$ cat src/rtl/cartoon_gen.sv
// cartoon_gen: draws a bouncing cartoon face with blinking eyes.
// The face square moves STEP pixels per axis once per frame and bounces
// off the 640x480 visible area. The eyes open and close on a frame-tick timer.
// Colour output is registered. It appears one cycle after the pixel
// coordinates that produced it.
module cartoon_gen #(
  parameter int SIZE         = 32,
  parameter int STEP         = 2,
  parameter int BLINK_OPEN   = 120,
  parameter int BLINK_CLOSED = 8,
  parameter int X0           = 100,
  parameter int Y0           = 50
) (
  input  logic       clock_25MHz,
  input  logic       reset,
  input  logic [9:0] pixel_row,
  input  logic [9:0] pixel_col,
  input  logic       freeze,
  output logic       red,
  output logic       green,
  output logic       blue
);

  typedef enum logic {
    OPEN   = 1'b0,
    CLOSED = 1'b1
  } blink_t;

  // Motion arithmetic uses 11 bits, so x+STEP+SIZE never wraps.
  localparam logic [10:0] SIZE11      = 11'(SIZE);
  localparam logic [10:0] STEP11      = 11'(STEP);
  localparam logic [10:0] X_LIMIT     = 11'd640;
  localparam logic [10:0] Y_LIMIT     = 11'd480;
  localparam logic [7:0]  OPEN_LAST   = 8'(BLINK_OPEN - 1);
  localparam logic [7:0]  CLOSED_LAST = 8'(BLINK_CLOSED - 1);

  // Face position, travel direction (0 = right/down), and blink state.
  logic [9:0] x;
  logic [9:0] y;
  logic       dir_x;
  logic       dir_y;
  blink_t     blink_state;
  logic [7:0] blink_cnt;
  logic       eyes_closed;

  // Frame-tick detection: one pulse on entry to (480, 0).
  logic       at_tick_pos;
  logic       prev_at;
  logic       tick;
  logic       advance;

  assign at_tick_pos = (pixel_row == 10'd480) && (pixel_col == 10'd0);
  assign tick        = at_tick_pos && !prev_at;
  assign advance     = tick && !freeze;
  assign eyes_closed = (blink_state == CLOSED);

  // Remember whether the previous cycle was already at (480, 0).
  always_ff @(posedge clock_25MHz) begin
    if (reset) begin
      prev_at <= 1'b0;
    end else begin
      prev_at <= at_tick_pos;
    end
  end

  // Next position and direction per axis, computed in 11-bit space.
  logic [10:0] x_ext;
  logic [10:0] y_ext;
  logic [9:0]  x_next;
  logic [9:0]  y_next;
  logic        dir_x_next;
  logic        dir_y_next;

  assign x_ext = {1'b0, x};
  assign y_ext = {1'b0, y};

  // Horizontal bounce: clamp at the right edge or at column 0, and reverse.
  always_comb begin
    x_next     = x;
    dir_x_next = dir_x;
    if (!dir_x) begin
      if (x_ext + STEP11 + SIZE11 > X_LIMIT) begin
        x_next     = 10'(X_LIMIT - SIZE11);
        dir_x_next = 1'b1;
      end else begin
        x_next = 10'(x_ext + STEP11);
      end
    end else begin
      if (x_ext < STEP11) begin
        x_next     = 10'd0;
        dir_x_next = 1'b0;
      end else begin
        x_next = 10'(x_ext - STEP11);
      end
    end
  end

  // Vertical bounce: same rule as horizontal, with a 480-row limit.
  always_comb begin
    y_next     = y;
    dir_y_next = dir_y;
    if (!dir_y) begin
      if (y_ext + STEP11 + SIZE11 > Y_LIMIT) begin
        y_next     = 10'(Y_LIMIT - SIZE11);
        dir_y_next = 1'b1;
      end else begin
        y_next = 10'(y_ext + STEP11);
      end
    end else begin
      if (y_ext < STEP11) begin
        y_next     = 10'd0;
        dir_y_next = 1'b0;
      end else begin
        y_next = 10'(y_ext - STEP11);
      end
    end
  end

  // Update position once per unfrozen frame tick.
  always_ff @(posedge clock_25MHz) begin
    if (reset) begin
      x     <= 10'(X0);
      y     <= 10'(Y0);
      dir_x <= 1'b0;
      dir_y <= 1'b0;
    end else if (advance) begin
      x     <= x_next;
      y     <= y_next;
      dir_x <= dir_x_next;
      dir_y <= dir_y_next;
    end
  end

  // Blink FSM: count frame ticks in each state, then swap states.
  always_ff @(posedge clock_25MHz) begin
    if (reset) begin
      blink_state <= OPEN;
      blink_cnt   <= 8'd0;
    end else if (advance) begin
      case (blink_state)
        OPEN: begin
          if (blink_cnt == OPEN_LAST) begin
            blink_state <= CLOSED;
            blink_cnt   <= 8'd0;
          end else begin
            blink_cnt <= blink_cnt + 8'd1;
          end
        end
        CLOSED: begin
          if (blink_cnt == CLOSED_LAST) begin
            blink_state <= OPEN;
            blink_cnt   <= 8'd0;
          end else begin
            blink_cnt <= blink_cnt + 8'd1;
          end
        end
        default: begin
          blink_state <= OPEN;
          blink_cnt   <= 8'd0;
        end
      endcase
    end
  end

  // Pixel classification relative to the face's current top-left corner.
  logic [10:0] row_ext;
  logic [10:0] col_ext;
  logic [10:0] dr;
  logic [10:0] dc;
  logic        off_screen;
  logic        in_face;
  logic        eye;
  logic        mouth;
  logic [2:0]  rgb_next;

  assign row_ext    = {1'b0, pixel_row};
  assign col_ext    = {1'b0, pixel_col};
  assign dr         = row_ext - y_ext;
  assign dc         = col_ext - x_ext;
  assign off_screen = (pixel_row > 10'd479) || (pixel_col > 10'd639);
  assign in_face    = (row_ext >= y_ext) && (row_ext < y_ext + SIZE11) &&
                      (col_ext >= x_ext) && (col_ext < x_ext + SIZE11);
  assign eye        = (dr >= 11'd8) && (dr <= 11'd11) &&
                      (((dc >= 11'd8) && (dc <= 11'd11)) ||
                       ((dc >= 11'd20) && (dc <= 11'd23)));
  assign mouth      = (dr >= 11'd22) && (dr <= 11'd23) &&
                      (dc >= 11'd8) && (dc <= 11'd23);

  // Colour priority: off-screen, background, eyes, mouth, face.
  // Closed eyes show only a single dark line on row 10.
  always_comb begin
    rgb_next = 3'b110;
    if (off_screen) begin
      rgb_next = 3'b000;
    end else if (!in_face) begin
      rgb_next = 3'b001;
    end else if (eye) begin
      if (!eyes_closed || (dr == 11'd10)) begin
        rgb_next = 3'b000;
      end else begin
        rgb_next = 3'b110;
      end
    end else if (mouth) begin
      rgb_next = 3'b100;
    end else begin
      rgb_next = 3'b110;
    end
  end

  // Register the colour so it is aligned one cycle after its pixel.
  always_ff @(posedge clock_25MHz) begin
    if (reset) begin
      red   <= 1'b0;
      green <= 1'b0;
      blue  <= 1'b0;
    end else begin
      red   <= rgb_next[2];
      green <= rgb_next[1];
      blue  <= rgb_next[0];
    end
  end

endmodule

$ cat config.mk
export PLATFORM = ihp-sg13g2
export DESIGN_NAME = cartoon_gen
export DESIGN_NICKNAME = d
export VERILOG_FILES = /design/src/rtl/cartoon_gen.sv
export SDC_FILE = /design/constraint.sdc
export NUM_CORES = 1
export LEC_CHECK = 0
export ABC_AREA = 0
export BUFFER_PORTS_ARGS = -buffer_cell sg13g2_buf_2
export CORE_UTILIZATION = 35
export CTS_BUF_LIST = sg13g2_buf_8
export DETAILED_ROUTE_END_ITERATION = 12
export GPL_TIMING_DRIVEN = 0
export MAX_ROUTING_LAYER = Metal4
export PLACE_DENSITY = 0.52
export RECOVER_POWER = 25
export SYNTH_ARGS = -nofsm -noshare
export SYNTH_HDL_FRONTEND = slang
export SYNTH_SLANG_ARGS = --single-unit
$ cat constraint.sdc
create_clock -name clock_25MHz -period 1.9 [get_ports clock_25MHz]
set_clock_uncertainty 0.1 [all_clocks]
set_input_delay 0.38 -clock clock_25MHz [delete_from_list [all_inputs] [get_ports clock_25MHz]]
set_output_delay 0.38 -clock clock_25MHz [all_outputs]
set_load 0.01 [all_outputs]
==> key figures, run 1 <==
Min path
  – Number of stages on the worst hold path: 2
  – Beginning of the worst hold path: blink_cnt[2]
  – HP Class: reg -> reg
  – Min-Delay Endpoint: blink_cnt[2]

Synth
  – Main synth FF type: dfrbpq_1
  – Dominant cells by area after synthesis: dfrbpq_1, o21ai_1, nor2_1
  – Top cells by count, synth: o21ai_1, nor2_1, nand2_1, a21oi_1, nor2b_1
  – Dominant cell type by area after synthesis: dfrbpq_1
  – Post-synthesis instance area: ~0.0065 mm^2
  – Post-Syn Area per Cell: about 12 um^2
  – Most frequent cell after synthesis: o21ai_1
  – Yosys top cell area share: 0.2494
  – Seq/Total Area, Yosys: 0.2494
  – Register bit total from synthesis: 33
  – Yosys warnings: 1
  – Cell variety after synth: 34
  – Post-Syn Instances: approximately 540

CTS
  – Hold_buf cts: 0
  – CTS buffer count: 9
  – Sink Count: 33
  – Clock latency on the worst-skew pair: between 0.15 and 0.2 ns
  – CTS clk-pin slew, worst paths: 0.03 ns
  – CTS tree: done
  – Clock buffer depth: 2
  – H-tree depth: 3
  – CTS root buf: buf_8

GRT
  – Gr ovfl total: 0
  – First-pass GRT wire length: between 20000 and 25000 um
  – Number of antenna violations at the first check in global routing: 0
  – Tot GR Track Use: 0.1005
  – Largest net degree at the start of global routing: 9
  – Vias in the first global route: about 4100

Routing
  – DR pass1 iterations: 4
  – Via count: between 4000 and 5000
  – # DRC: 0
  – Drt wl/cell: ~23 um
  – Initial drt markers: ~310
  – WL final: 15430 um
  – Antenna viol nets, final: 0
  – Routed vias/inst: 6.203

Timing
  – Worst-margin pin slew: around 0.30 ns
  – Crit share post-route: 0.9592
  – Hold Violations, Final: 0
  – Period minus WS final: approximately 1.8 ns
  – Fmax: between 500 and 600 MHz
  – Relative slew slack: 0.8823
  – Max-fanout violation count: 0
  – RSZ-0062 raised after global routing: yes
  – Hold_ws: approximately 0.24 ns
  – Fin. max-slew vios: 0
  – Final setup viols: 0
  – Post-route setup slack: a little under 0.08 ns

Flow run
  – Maxcap violations: 0

Critical path
  – R2R depth: 10
  – Worst setup path start: pixel_col[8]
  – Slowest-stage cell, CP: or4_1
  – Required time worst endpoint: ~1.9 ns
  – Worst r2r dst: green
  – CP Cell Sequence: buf_8, buf_8, nor4_2, nand3_1, or4_1, buf_1, buf_2, buf_1, buf_4, a221oi_1, nor2_1
  – Reg-to-Reg Start: x[5]
  – Critical path launch point type: primary input
  – Crit-path max cell delay: between 0.2 and 0.3 ns
  – Setup CP Type: in -> reg
  – Setup crit end kind: flip-flop
  – Reg2reg setup slack: between 0.1 and 0.15 ns
  – CP Max Fanout: 8
  – Crit path arrival time: around 1.8 ns

Layout
  – Fillers: between 1000 and 1500
  – P&R area growth vs syn: 19.42%
  – Final #Nets: slightly below 700
  – Share of layout cells above drive strength 1: 0.1248
  – Diode count: 0

Floorplanning
  – Die X: 171.1 um
  – Die area: around 0.03 mm^2
  – Initial core utilization: 0.3620
  – Ports: 26
  – Die height: ~170 um
  – Well Taps: 0
  – CORE AREA: roughly 0.018 mm^2
  – Row count: 35

Place
  – Place WS: -0.4393 ns
  – HPWL after DPL: roughly 12000 um
  – GPL Wtd Cong: approximately 0.56
  – Port buffer count: 14

Power
  – Max VDD drop: between 2000 and 2500 uV
  – Pleak: approximately 650 nW
  – Pwr Density: 223.0 mW/mm^2

Status
  – Status: finished, final reports clean
[logic make-up after synthesis]
logic type,share of synthesized area
AO/OA/AOI/OAI,0.2104
other,0.001120
AND/OR/NAND/NOR,0.3947
flip-flops,0.2494
buffers and inverters,0.08509
XOR/XNOR,0.04254
multiplexers,0.01679
[metal layers]
metal   vias up  wire length [um]  GRT usage
Metal1     2136                 -          -
Metal2     1881              7958     0.1806
Metal3      108              6909     0.1163
Metal4        0               559          0
Metal5        -                 0          -
[report_power, final]
| group | total, mW | internal [mW] | switching, mW |
|---|---|---|---|
| clock | 0.583 | 0.359 | 0.224 |
| sequential | 0.929 | 0.928 | 0.00126 |
| combinational | 0.214 | 0.0901 | 0.124 |
[repair_timing]
action / CTS / global route
gates cloned: 0 / 0
pin swaps: 6 / 17
setup buffers: 5 / 31
resized for setup: 17 / 30
setup endpoints to repair: 22 / 21
[how the worst max path moves through the flow]
stage	slack [ns]	end
3_5_place_dp	-0.44	blink_cnt[6]
3_3_place_gp	-0.25	blink_cnt[5]
6_report	0.08	y[2]
4_1_cts	0.0006	green
5_1_grt	-0.06	green
2_1_floorplan	0.06	blink_cnt[5]
[cells in the final DEF, fill, tap and decap left out, types with 7 or more instances in the layout]
cell	synthesis	layout
a21o_1	15	15
a21oi_1	35	35
a221oi_1	11	11
a22oi_1	14	14
and2_1	12	11
and4_1	7	7
buf_1	32	76
buf_2	15	36
buf_4	2	7
buf_8	1	12
dfrbpq_1	33	32
inv_1	24	29
nand2_1	41	39
nand2b_1	17	15
nand3_1	25	25
nand4_1	16	16
nor2_1	49	47
nor2b_1	35	30
nor2b_2	2	7
nor3_1	21	20
nor4_1	16	12
nor4_2	3	7
o21ai_1	60	60
or2_1	14	14
or3_1	7	7
tiehi	1	33
xnor2_1	12	12
xor2_1	7	7
[metrics by stage]
step / instances / area [um^2] / power (mW) / utilization / setup TNS, ns
floorplan: 576 / 6715 / 1.078 / - / 0
detailed placement: 616 / 7031 / 1.134 / 0.3926 / -6.290
finish: 665 / 7742 / 1.727 / 0.4323 / 0
global route: 665 / 7742 / 1.810 / 0.4323 / -0.09393
CTS: 636 / 7363 / 1.733 / 0.4111 / 0
global placement: 590 / 6842 / 1.128 / 0.3821 / -2.970
[area by class of cell]
class / instances / area, um^2 / share of cell area
Timing Repair Buffer: 76 / 678.6 / 0.08765
Clock buffer: 9 / 212.3 / 0.02742
Sequential cell: 33 / 1618 / 0.2090
Inverter: 24 / 134.3 / 0.01734
Buffer: 47 / 417.3 / 0.05390
Clock inverter: 7 / 38.10 / 0.004921
Multi-Input combinational cell: 436 / 4404 / 0.5688
Tie cell: 33 / 239.5 / 0.03094
[state kept, by name (all words and copies together), names as in the netlist]
name	cells
blink_cnt	8
blink_state	1
blue	1
dir_x	1
dir_y	1
green	1
prev_at	1
red	1
x	9
y	9
[critical path, delay by kind of cell]
family,cells,cell delay (ns)
AOI/OAI and AO/OA,1,0.17
and+or+nand+nor,4,0.61
buffers and inverters,6,0.62
(Power assumes the default switching activity.)
==> inputs of run 2 (changes only) <==
Settings changed: PLACE_DENSITY 0.52 to 0.5.
Clock period 1.9 ns to 1.7 ns, I/O delays scaled along.
==> run 2 against run 1 <==
  * The flow now finishes with violations (negative setup slack)
  * Routed wire length grew 6.5%
  * Non-clock buffer count grew 24
  * Critical path depth shrank 1
  * Via count grew 1.6%
  * Design area grew 7.1%
  * First-iteration DRC count shrank 28%
  * Critical path type is now reg -> reg
  * Critical endpoint is now green
==> key figures, run 2 (synthesis gave the netlist of run 1 again) <==
Timing
  – Relative slew slack: 0.8927 (+0.01040)
  – Crit share post-route: 1.030
  – Final setup viols: 2 (+2)
  – Period minus WS final: between 1.5 and 2 ns
  – Worst-margin pin slew: 0.2691 ns (-0.02608 ns)
  – Max-fanout violation count: 0 (unchanged)
  – Post-route setup slack: -0.05142 ns (-0.1290 ns)
  – Hold Violations, Final: 0 (unchanged)
  – Fin. max-slew vios: 0 (unchanged)
  – Hold_ws: 0.2387 ns (+0.001197 ns)
  – Fmax: approximately 570 MHz
  – RSZ-0062 raised after global routing: yes

GRT
  – Gr ovfl total: 0 (unchanged)
  – Tot GR Track Use: 0.1053 (+0.004825)
  – Number of antenna violations at the first check in global routing: 0 (unchanged)
  – First-pass GRT wire length: 25500 um (+3.1%)
  – Vias in the first global route: 4130 (+0.83%)
  – Largest net degree at the start of global routing: 9 (unchanged)

Layout
  – Top Registers: x: 9 flops, y: 9 flops, blink_cnt: 8 flops
  – Most common library cell in the layout ignoring fill and taps: buf_1
  – P&R area growth vs syn: 27.90%
  – Diode count: 0 (unchanged)
  – Share of layout cells above drive strength 1: 0.1626 (+0.03774)
  – Final #Nets: 707 (+3.5%)
  – Cell Count, Final, Fillers Out: 689 (+3.6%)
  – Commonest cells after routing, fill and taps aside: buf_1, o21ai_1, nor2_1

Place
  – HPWL after DPL: 12520 um (+3.2%)
  – Placed insts: 616 (unchanged)
  – GPL Wtd Cong: 0.5627 (+0.37%)
  – Place WS: -0.4757 ns (-0.03639 ns)
  – Port buffer count: 14 (unchanged)

Flow run
  – Maxcap violations: 0 (unchanged)

Critical path
  – Cell family with the largest share of critical-path delay: simple AND/OR/NAND/NOR gates
  – Setup crit end kind: flip-flop
  – Required time worst endpoint: 1.63 ns (-0.22 ns)
  – CP Cell Sequence: buf_1, buf_4, nor2b_1, nor2_1, o21ai_1, o21ai_1, nand4_1, nor4_2, nand4_1, a221oi_1
  – Critical path launch point type: flip-flop
  – Setup CP Type: reg -> reg
  – Slowest-stage cell, CP: nor4_2
  – CP Max Fanout: 8 (unchanged)
  – Crit-path max cell delay: 0.20 ns (-0.05 ns)
  – Crit path arrival time: 1.68 ns (-0.09 ns)
  – Buf/Inv on CP: 2 (-4)

Routing
  – Via count: 4192 (+1.6%)
  – Drt wl/cell: 23.85 um (+2.8%)
  – WL final: 16430 um (+6.5%)
  – Initial drt markers: 226 (-28%)
  – # DRC: 0 (unchanged)
  – DR pass1 iterations: 4 (unchanged)
  – Routed vias/inst: 6.084 (-1.9%)
  – Antenna viol nets, final: 0 (unchanged)

Power
  – Pint: 1.571 mW (+14%)
  – Switching Power: 0.4094 mW (+17%)
  – Final Power: 1.981 mW (+15%)
  – Max VDD drop: 4890 uV (+120%)
  – Pleak: 631.1 nW (-3.4%)
  – Sw frac: 0.2067 (+0.004300)
  – Pwr Density: 238.9 mW/mm^2 (+7.1%)
  – Part of the power in the clock network: 0.334 (-0.004)
  – Comb power frac: 0.141 (+0.017)
  – Reg power frac: 0.525 (-0.013)

Min path
  – HP Class: reg -> reg

Status
  – Failing checks: negative setup slack
  – Status: finished, violations left

CTS
  – Clock buffer depth: 2 (unchanged)
  – H-tree depth: 3 (unchanged)
  – CTS buffer count: 9 (unchanged)
  – CTS tree: done
  – Hold_buf cts: 0 (unchanged)
  – CTS root buf: buf_8
  – Sink Count: 33 (unchanged)
  – CTS clk-pin slew, worst paths: 0.03 ns (about the same)
  – Clock latency on the worst-skew pair: 0.17 ns (about the same)

Floorplanning
  – Row count: 35 (unchanged)
  – Well Taps: 0 (unchanged)
  – Die height: 171.1 um (unchanged)
  – Die X: 171.1 um (unchanged)
  – CORE AREA: 0.01791 mm^2 (unchanged)
  – Die area: 0.02927 mm^2 (unchanged)
  – Ports: 26 (unchanged)
  – Initial core utilization: 0.3620 (unchanged)
-- run 2: metrics by stage --
stage | utilization | setup TNS, ns | area [um^2]
2_1_floorplan | - | 0 | 6759
4_1_cts | 0.4350 | -0.007813 | 7789
3_5_place_dp | 0.3950 | -9.613 | 7074
5_1_grt | 0.4630 | -0.9383 | 8292
3_3_place_gp | 0.3845 | -6.987 | 6886
6_report | 0.4630 | -0.06497 | 8292
-- run 2: worst reg2reg max path, stage by stage, from the launching register on --
cell and delay [ns]:
dfrbpq_1 0.18, buf_1 0.10, buf_4 0.12, nor2b_1 0.10, nor2_1 0.12, o21ai_1 0.13, o21ai_1 0.13, nand4_1 0.16
nor4_2 0.20, nand4_1 0.16, a221oi_1 0.11
-- run 2: power by group through the flow --
stage,logic [mW],registers (mW),clock network [mW]
after CTS,0.243,1.04,0.679
after detailed placement,0.221,1.05,0
after floorplan,0.159,1.05,0
final,0.280,1.04,0.661
after global routing,0.305,1.04,0.724
after global placement,0.216,1.05,0
-- run 2: what timing repair did --
action                                  in CTS  in global routing
endpoints found under the setup margin      29                 28
gates cloned                                 0                  0
setup buffers                               29                 35
pin swaps                                   23                 34
resized for setup                           58                 38
-- run 2: worst paths after layout --
| path | end | start | cells past startpoint | slack [ns] |
|---|---|---|---|---|
| hold reg to reg | blink_cnt[2] | blink_cnt[2] | 2 | 0.24 |
| setup reg to reg | green | x[8] | 10 | -0.05 |
| setup / recovery | green | x[8] | 10 | -0.05 |
| hold / removal | blink_cnt[2] | blink_cnt[2] | 2 | 0.24 |
-- run 2: final cells by class --
type	count	area (um^2)
clock buffers	9	212.3
repair buffers	102	1040
multi-input cells	436	4469
flip-flops and latches	33	1629
inverters	24	134.3
fillers	1170	9616
clock inverters	7	38.10
tie cells	33	239.5
plain buffers	45	529.8
-- run 2: metal layers --
layer / routed length (um) / GRT usage
Metal5: 0 / -
Metal4: 675 / 0
Metal3: 7340 / 0.1268
Metal2: 8416 / 0.1830
==> inputs of run 3 (changes only) <==
Settings changed: CELL_PAD_IN_SITES_DETAIL_PLACEMENT set to 2, CELL_PAD_IN_SITES_GLOBAL_PLACEMENT set to 2, CORE_UTILIZATION 35 to 39, PLACE_DENSITY 0.5 to 0.84.
==> run 3 against run 2 <==
  * The run still ends with negative setup slack unresolved
  * Non-clock buffer count is 1 higher
  * Largest cell class unchanged
  * Critical endpoint unchanged
  * First-iteration DRC count is 62% higher
  * Flip-flop and latch count stayed put
  * Critical path depth is 1 lower
  * Sequential power hardly changed
  * Design area is 1.8% higher
  * Register-to-register slack worse by 0.16 ns
==> key figures, run 3 (synthesis gave the netlist of run 1 again) <==
Floorplanning
  – Initial core utilization: 0.4040 (+0.04200)
  – Well Taps: 0 (unchanged)
  – CORE AREA: 0.01605 mm^2 (-10%)
  – Die X: 163.9 um (-4.2%)
  – Die area: 0.02687 mm^2 (-8.2%)
  – Die height: 163.9 um (-4.2%)
  – Ports: 26 (unchanged)
  – Row count: 33 (-5.7%)

Routing
  – Metal2 WL: 13920 um (+65%)
  – WL Metal3: 9329 um (+27%)
  – Antenna viol nets, final: 0 (unchanged)
  – DR pass1 iterations: 4 (unchanged)
  – WL final: 24930 um (+52%)
  – Initial drt markers: 366 (+62%)
  – Drt wl/cell: 36.13 um (+51%)
  – Metal4 routed WL: 1678 um (+150%)
  – # DRC: 0 (unchanged)
  – Via count: 4875 (+16%)
  – Routed vias/inst: 7.065 (+16%)

Timing
  – Max-fanout violation count: 0 (unchanged)
  – Period minus WS final: 1.914 ns (+0.1625 ns)
  – Post-route setup slack: -0.2139 ns (-0.1625 ns)
  – Final setup viols: 18 (+16)
  – RSZ-0062 raised after global routing: yes
  – Relative slew slack: 0.8783 (-0.01434)
  – Hold Violations, Final: 0 (unchanged)
  – Worst-margin pin slew: 0.3051 ns (+0.03595 ns)
  – Fin. max-slew vios: 0 (unchanged)
  – Fmax: 522.5 MHz (-8.5%)
  – Crit share post-route: 1.126 (+0.09561)

CTS
  – H-tree depth: 3 (unchanged)
  – Hold_buf cts: 0 (unchanged)
  – Clock buffer depth: 2 (unchanged)
  – Clock latency on the worst-skew pair: 0.17 ns (about the same)
  – Sink Count: 33 (unchanged)
  – CTS root buf: buf_8
  – CTS tree: done
  – CTS clk-pin slew, worst paths: 0.03 ns (about the same)
  – CTS buffer count: 9 (unchanged)

Critical path
  – CP Max Fanout: 8 (unchanged)
  – CP endpoint: green
  – Critical path launch point type: flip-flop
  – Slowest-stage cell, CP: xnor2_1
  – Buf/Inv on CP: 1 (-1)
  – Reg2reg setup slack: -0.21 ns (-0.16 ns)
  – Required time worst endpoint: 1.63 ns (about the same)
  – Setup CP Type: reg -> reg
  – Worst r2r dst: green
  – R2R depth: 9 (-1)
  – Worst setup path start: x[9]
  – Setup crit end kind: flip-flop
  – Crit-path max cell delay: 0.21 ns (about the same)
  – Reg-to-Reg Start: x[9]
  – Cell family with the largest share of critical-path delay: simple AND/OR/NAND/NOR gates
  – Crit path arrival time: 1.85 ns (+0.17 ns)
  – Most common cell type on the critical path: nand4_1
  – Stages on worst setup path: 9 (-1)
  – CP Cell Sequence: buf_1, xnor2_1, nor2_1, a22oi_1, nand4_1, nor3_1, nand4_1, nor4_2, a221oi_1

Layout
  – Commonest cells after routing, fill and taps aside: buf_1, o21ai_1, nor2_1
  – Final #Nets: 708 (+0.14%)
  – Fillers: 1076 (-8.0%)
  – Multi-input gate area: 0.004509 mm^2 (+0.89%)
  – P&R area growth vs syn: 30.23%
  – Diode count: 0 (unchanged)
  – FF/Latch Area: 0.001633 mm^2 (+0.22%)
  – Top Registers: x: 9 flops, y: 9 flops, blink_cnt: 8 flops
  – Share of layout cells above drive strength 1: 0.1855 (+0.02295)
  – Most common library cell in the layout ignoring fill and taps: buf_1
  – Core Util, Final: 0.5261 (+0.06310)
  – Final instance area: 0.008442 mm^2 (+1.8%)

Power
  – Part of the power in the clock network: 0.326 (-0.008)
  – Reg power frac: 0.514 (-0.011)
  – Pleak: 511.9 nW (-19%)
  – Pwr Density: 239.6 mW/mm^2 (+0.27%)
  – Sw frac: 0.2187 (+0.01206)
  – Max VDD drop: 4257 uV (-13%)
  – Switching Power: 0.4424 mW (+8.1%)
  – Comb power frac: 0.160 (+0.019)
  – Pint: 1.580 mW (+0.55%)

Place
  – Dpl cell area: 0.007074 mm^2 (unchanged)
  – HPWL after DPL: 14830 um (+18%)
  – Place WS: -0.5328 ns (-0.05714 ns)
  – GPL Wtd Cong: 0.5378 (-4.4%)
  – Port buffer count: 14 (unchanged)

GRT
  – First-pass GRT wire length: 30640 um (+20%)
  – Largest net degree at the start of global routing: 9 (unchanged)
  – Number of antenna violations at the first check in global routing: 0 (unchanged)
  – Tot GR Track Use: 0.1395 (+0.03413)
  – Vias in the first global route: 4552 (+10%)
  – Gr ovfl total: 0 (unchanged)

Status
  – Failing checks: negative setup slack
  – Status: finished, violations left

Min path
  – Number of stages on the worst hold path: 2 (unchanged)
  – HP Class: in -> reg

Flow run
  – Maxcap violations: 0 (unchanged)
-- run 3: what timing repair did --
action / CTS / global route
pin swaps: 37 / 31
endpoints found under the setup margin: 29 / 30
gates resized for setup: 62 / 56
setup buffers: 40 / 24
-- run 3: routing by layer --
layer,up-vias,global-route usage,part of all wire
Metal1,2190,-,-
Metal2,2456,0.2746,0.56
Metal3,229,0.1418,0.37
Metal4,0,0.001361,0.067
Metal5,-,-,0
-- run 3: power groups by stage --
stage | Clock, mW | Sequential, mW | Combinational [mW]
3_3_place_gp | 0 | 1.05 | 0.216
6_report | 0.658 | 1.04 | 0.324
3_5_place_dp | 0 | 1.05 | 0.230
2_1_floorplan | 0 | 1.05 | 0.159
4_1_cts | 0.665 | 1.04 | 0.254
5_1_grt | 0.702 | 1.04 | 0.344
-- run 3: worst min-delay path by stage --
stage                      start            to  slack [ns]
global placement    blink_cnt[2]  blink_cnt[2]        0.24
finish                     reset          y[5]        0.26
detailed placement  blink_cnt[2]  blink_cnt[2]        0.23
global route               reset          y[5]        0.25
floorplan           blink_cnt[2]  blink_cnt[2]        0.21
CTS                 blink_cnt[2]  blink_cnt[2]        0.25
-- run 3: layout make-up --
type | count | share of cell area
clock inverter | 7 | 0.004513
buffer | 44 | 0.06383
multi-input combinational | 436 | 0.5341
sequential | 33 | 0.1934
inverter | 24 | 0.01590
timing repair buffer | 104 | 0.1348
tie | 33 | 0.02837
clock buffer | 9 | 0.02515
-- run 3: per-stage QoR --
step	instances	TNS (ns)	total power, mW	hold slack, ns
2_1_floorplan	576	0	1.207	0.2096
3_3_place_gp	590	-6.085	1.263	0.2355
3_5_place_dp	616	-10.76	1.278	0.2344
4_1_cts	667	0	1.959	0.2466
5_1_grt	690	-3.729	2.086	0.2515
6_report	690	-1.334	2.023	0.2617
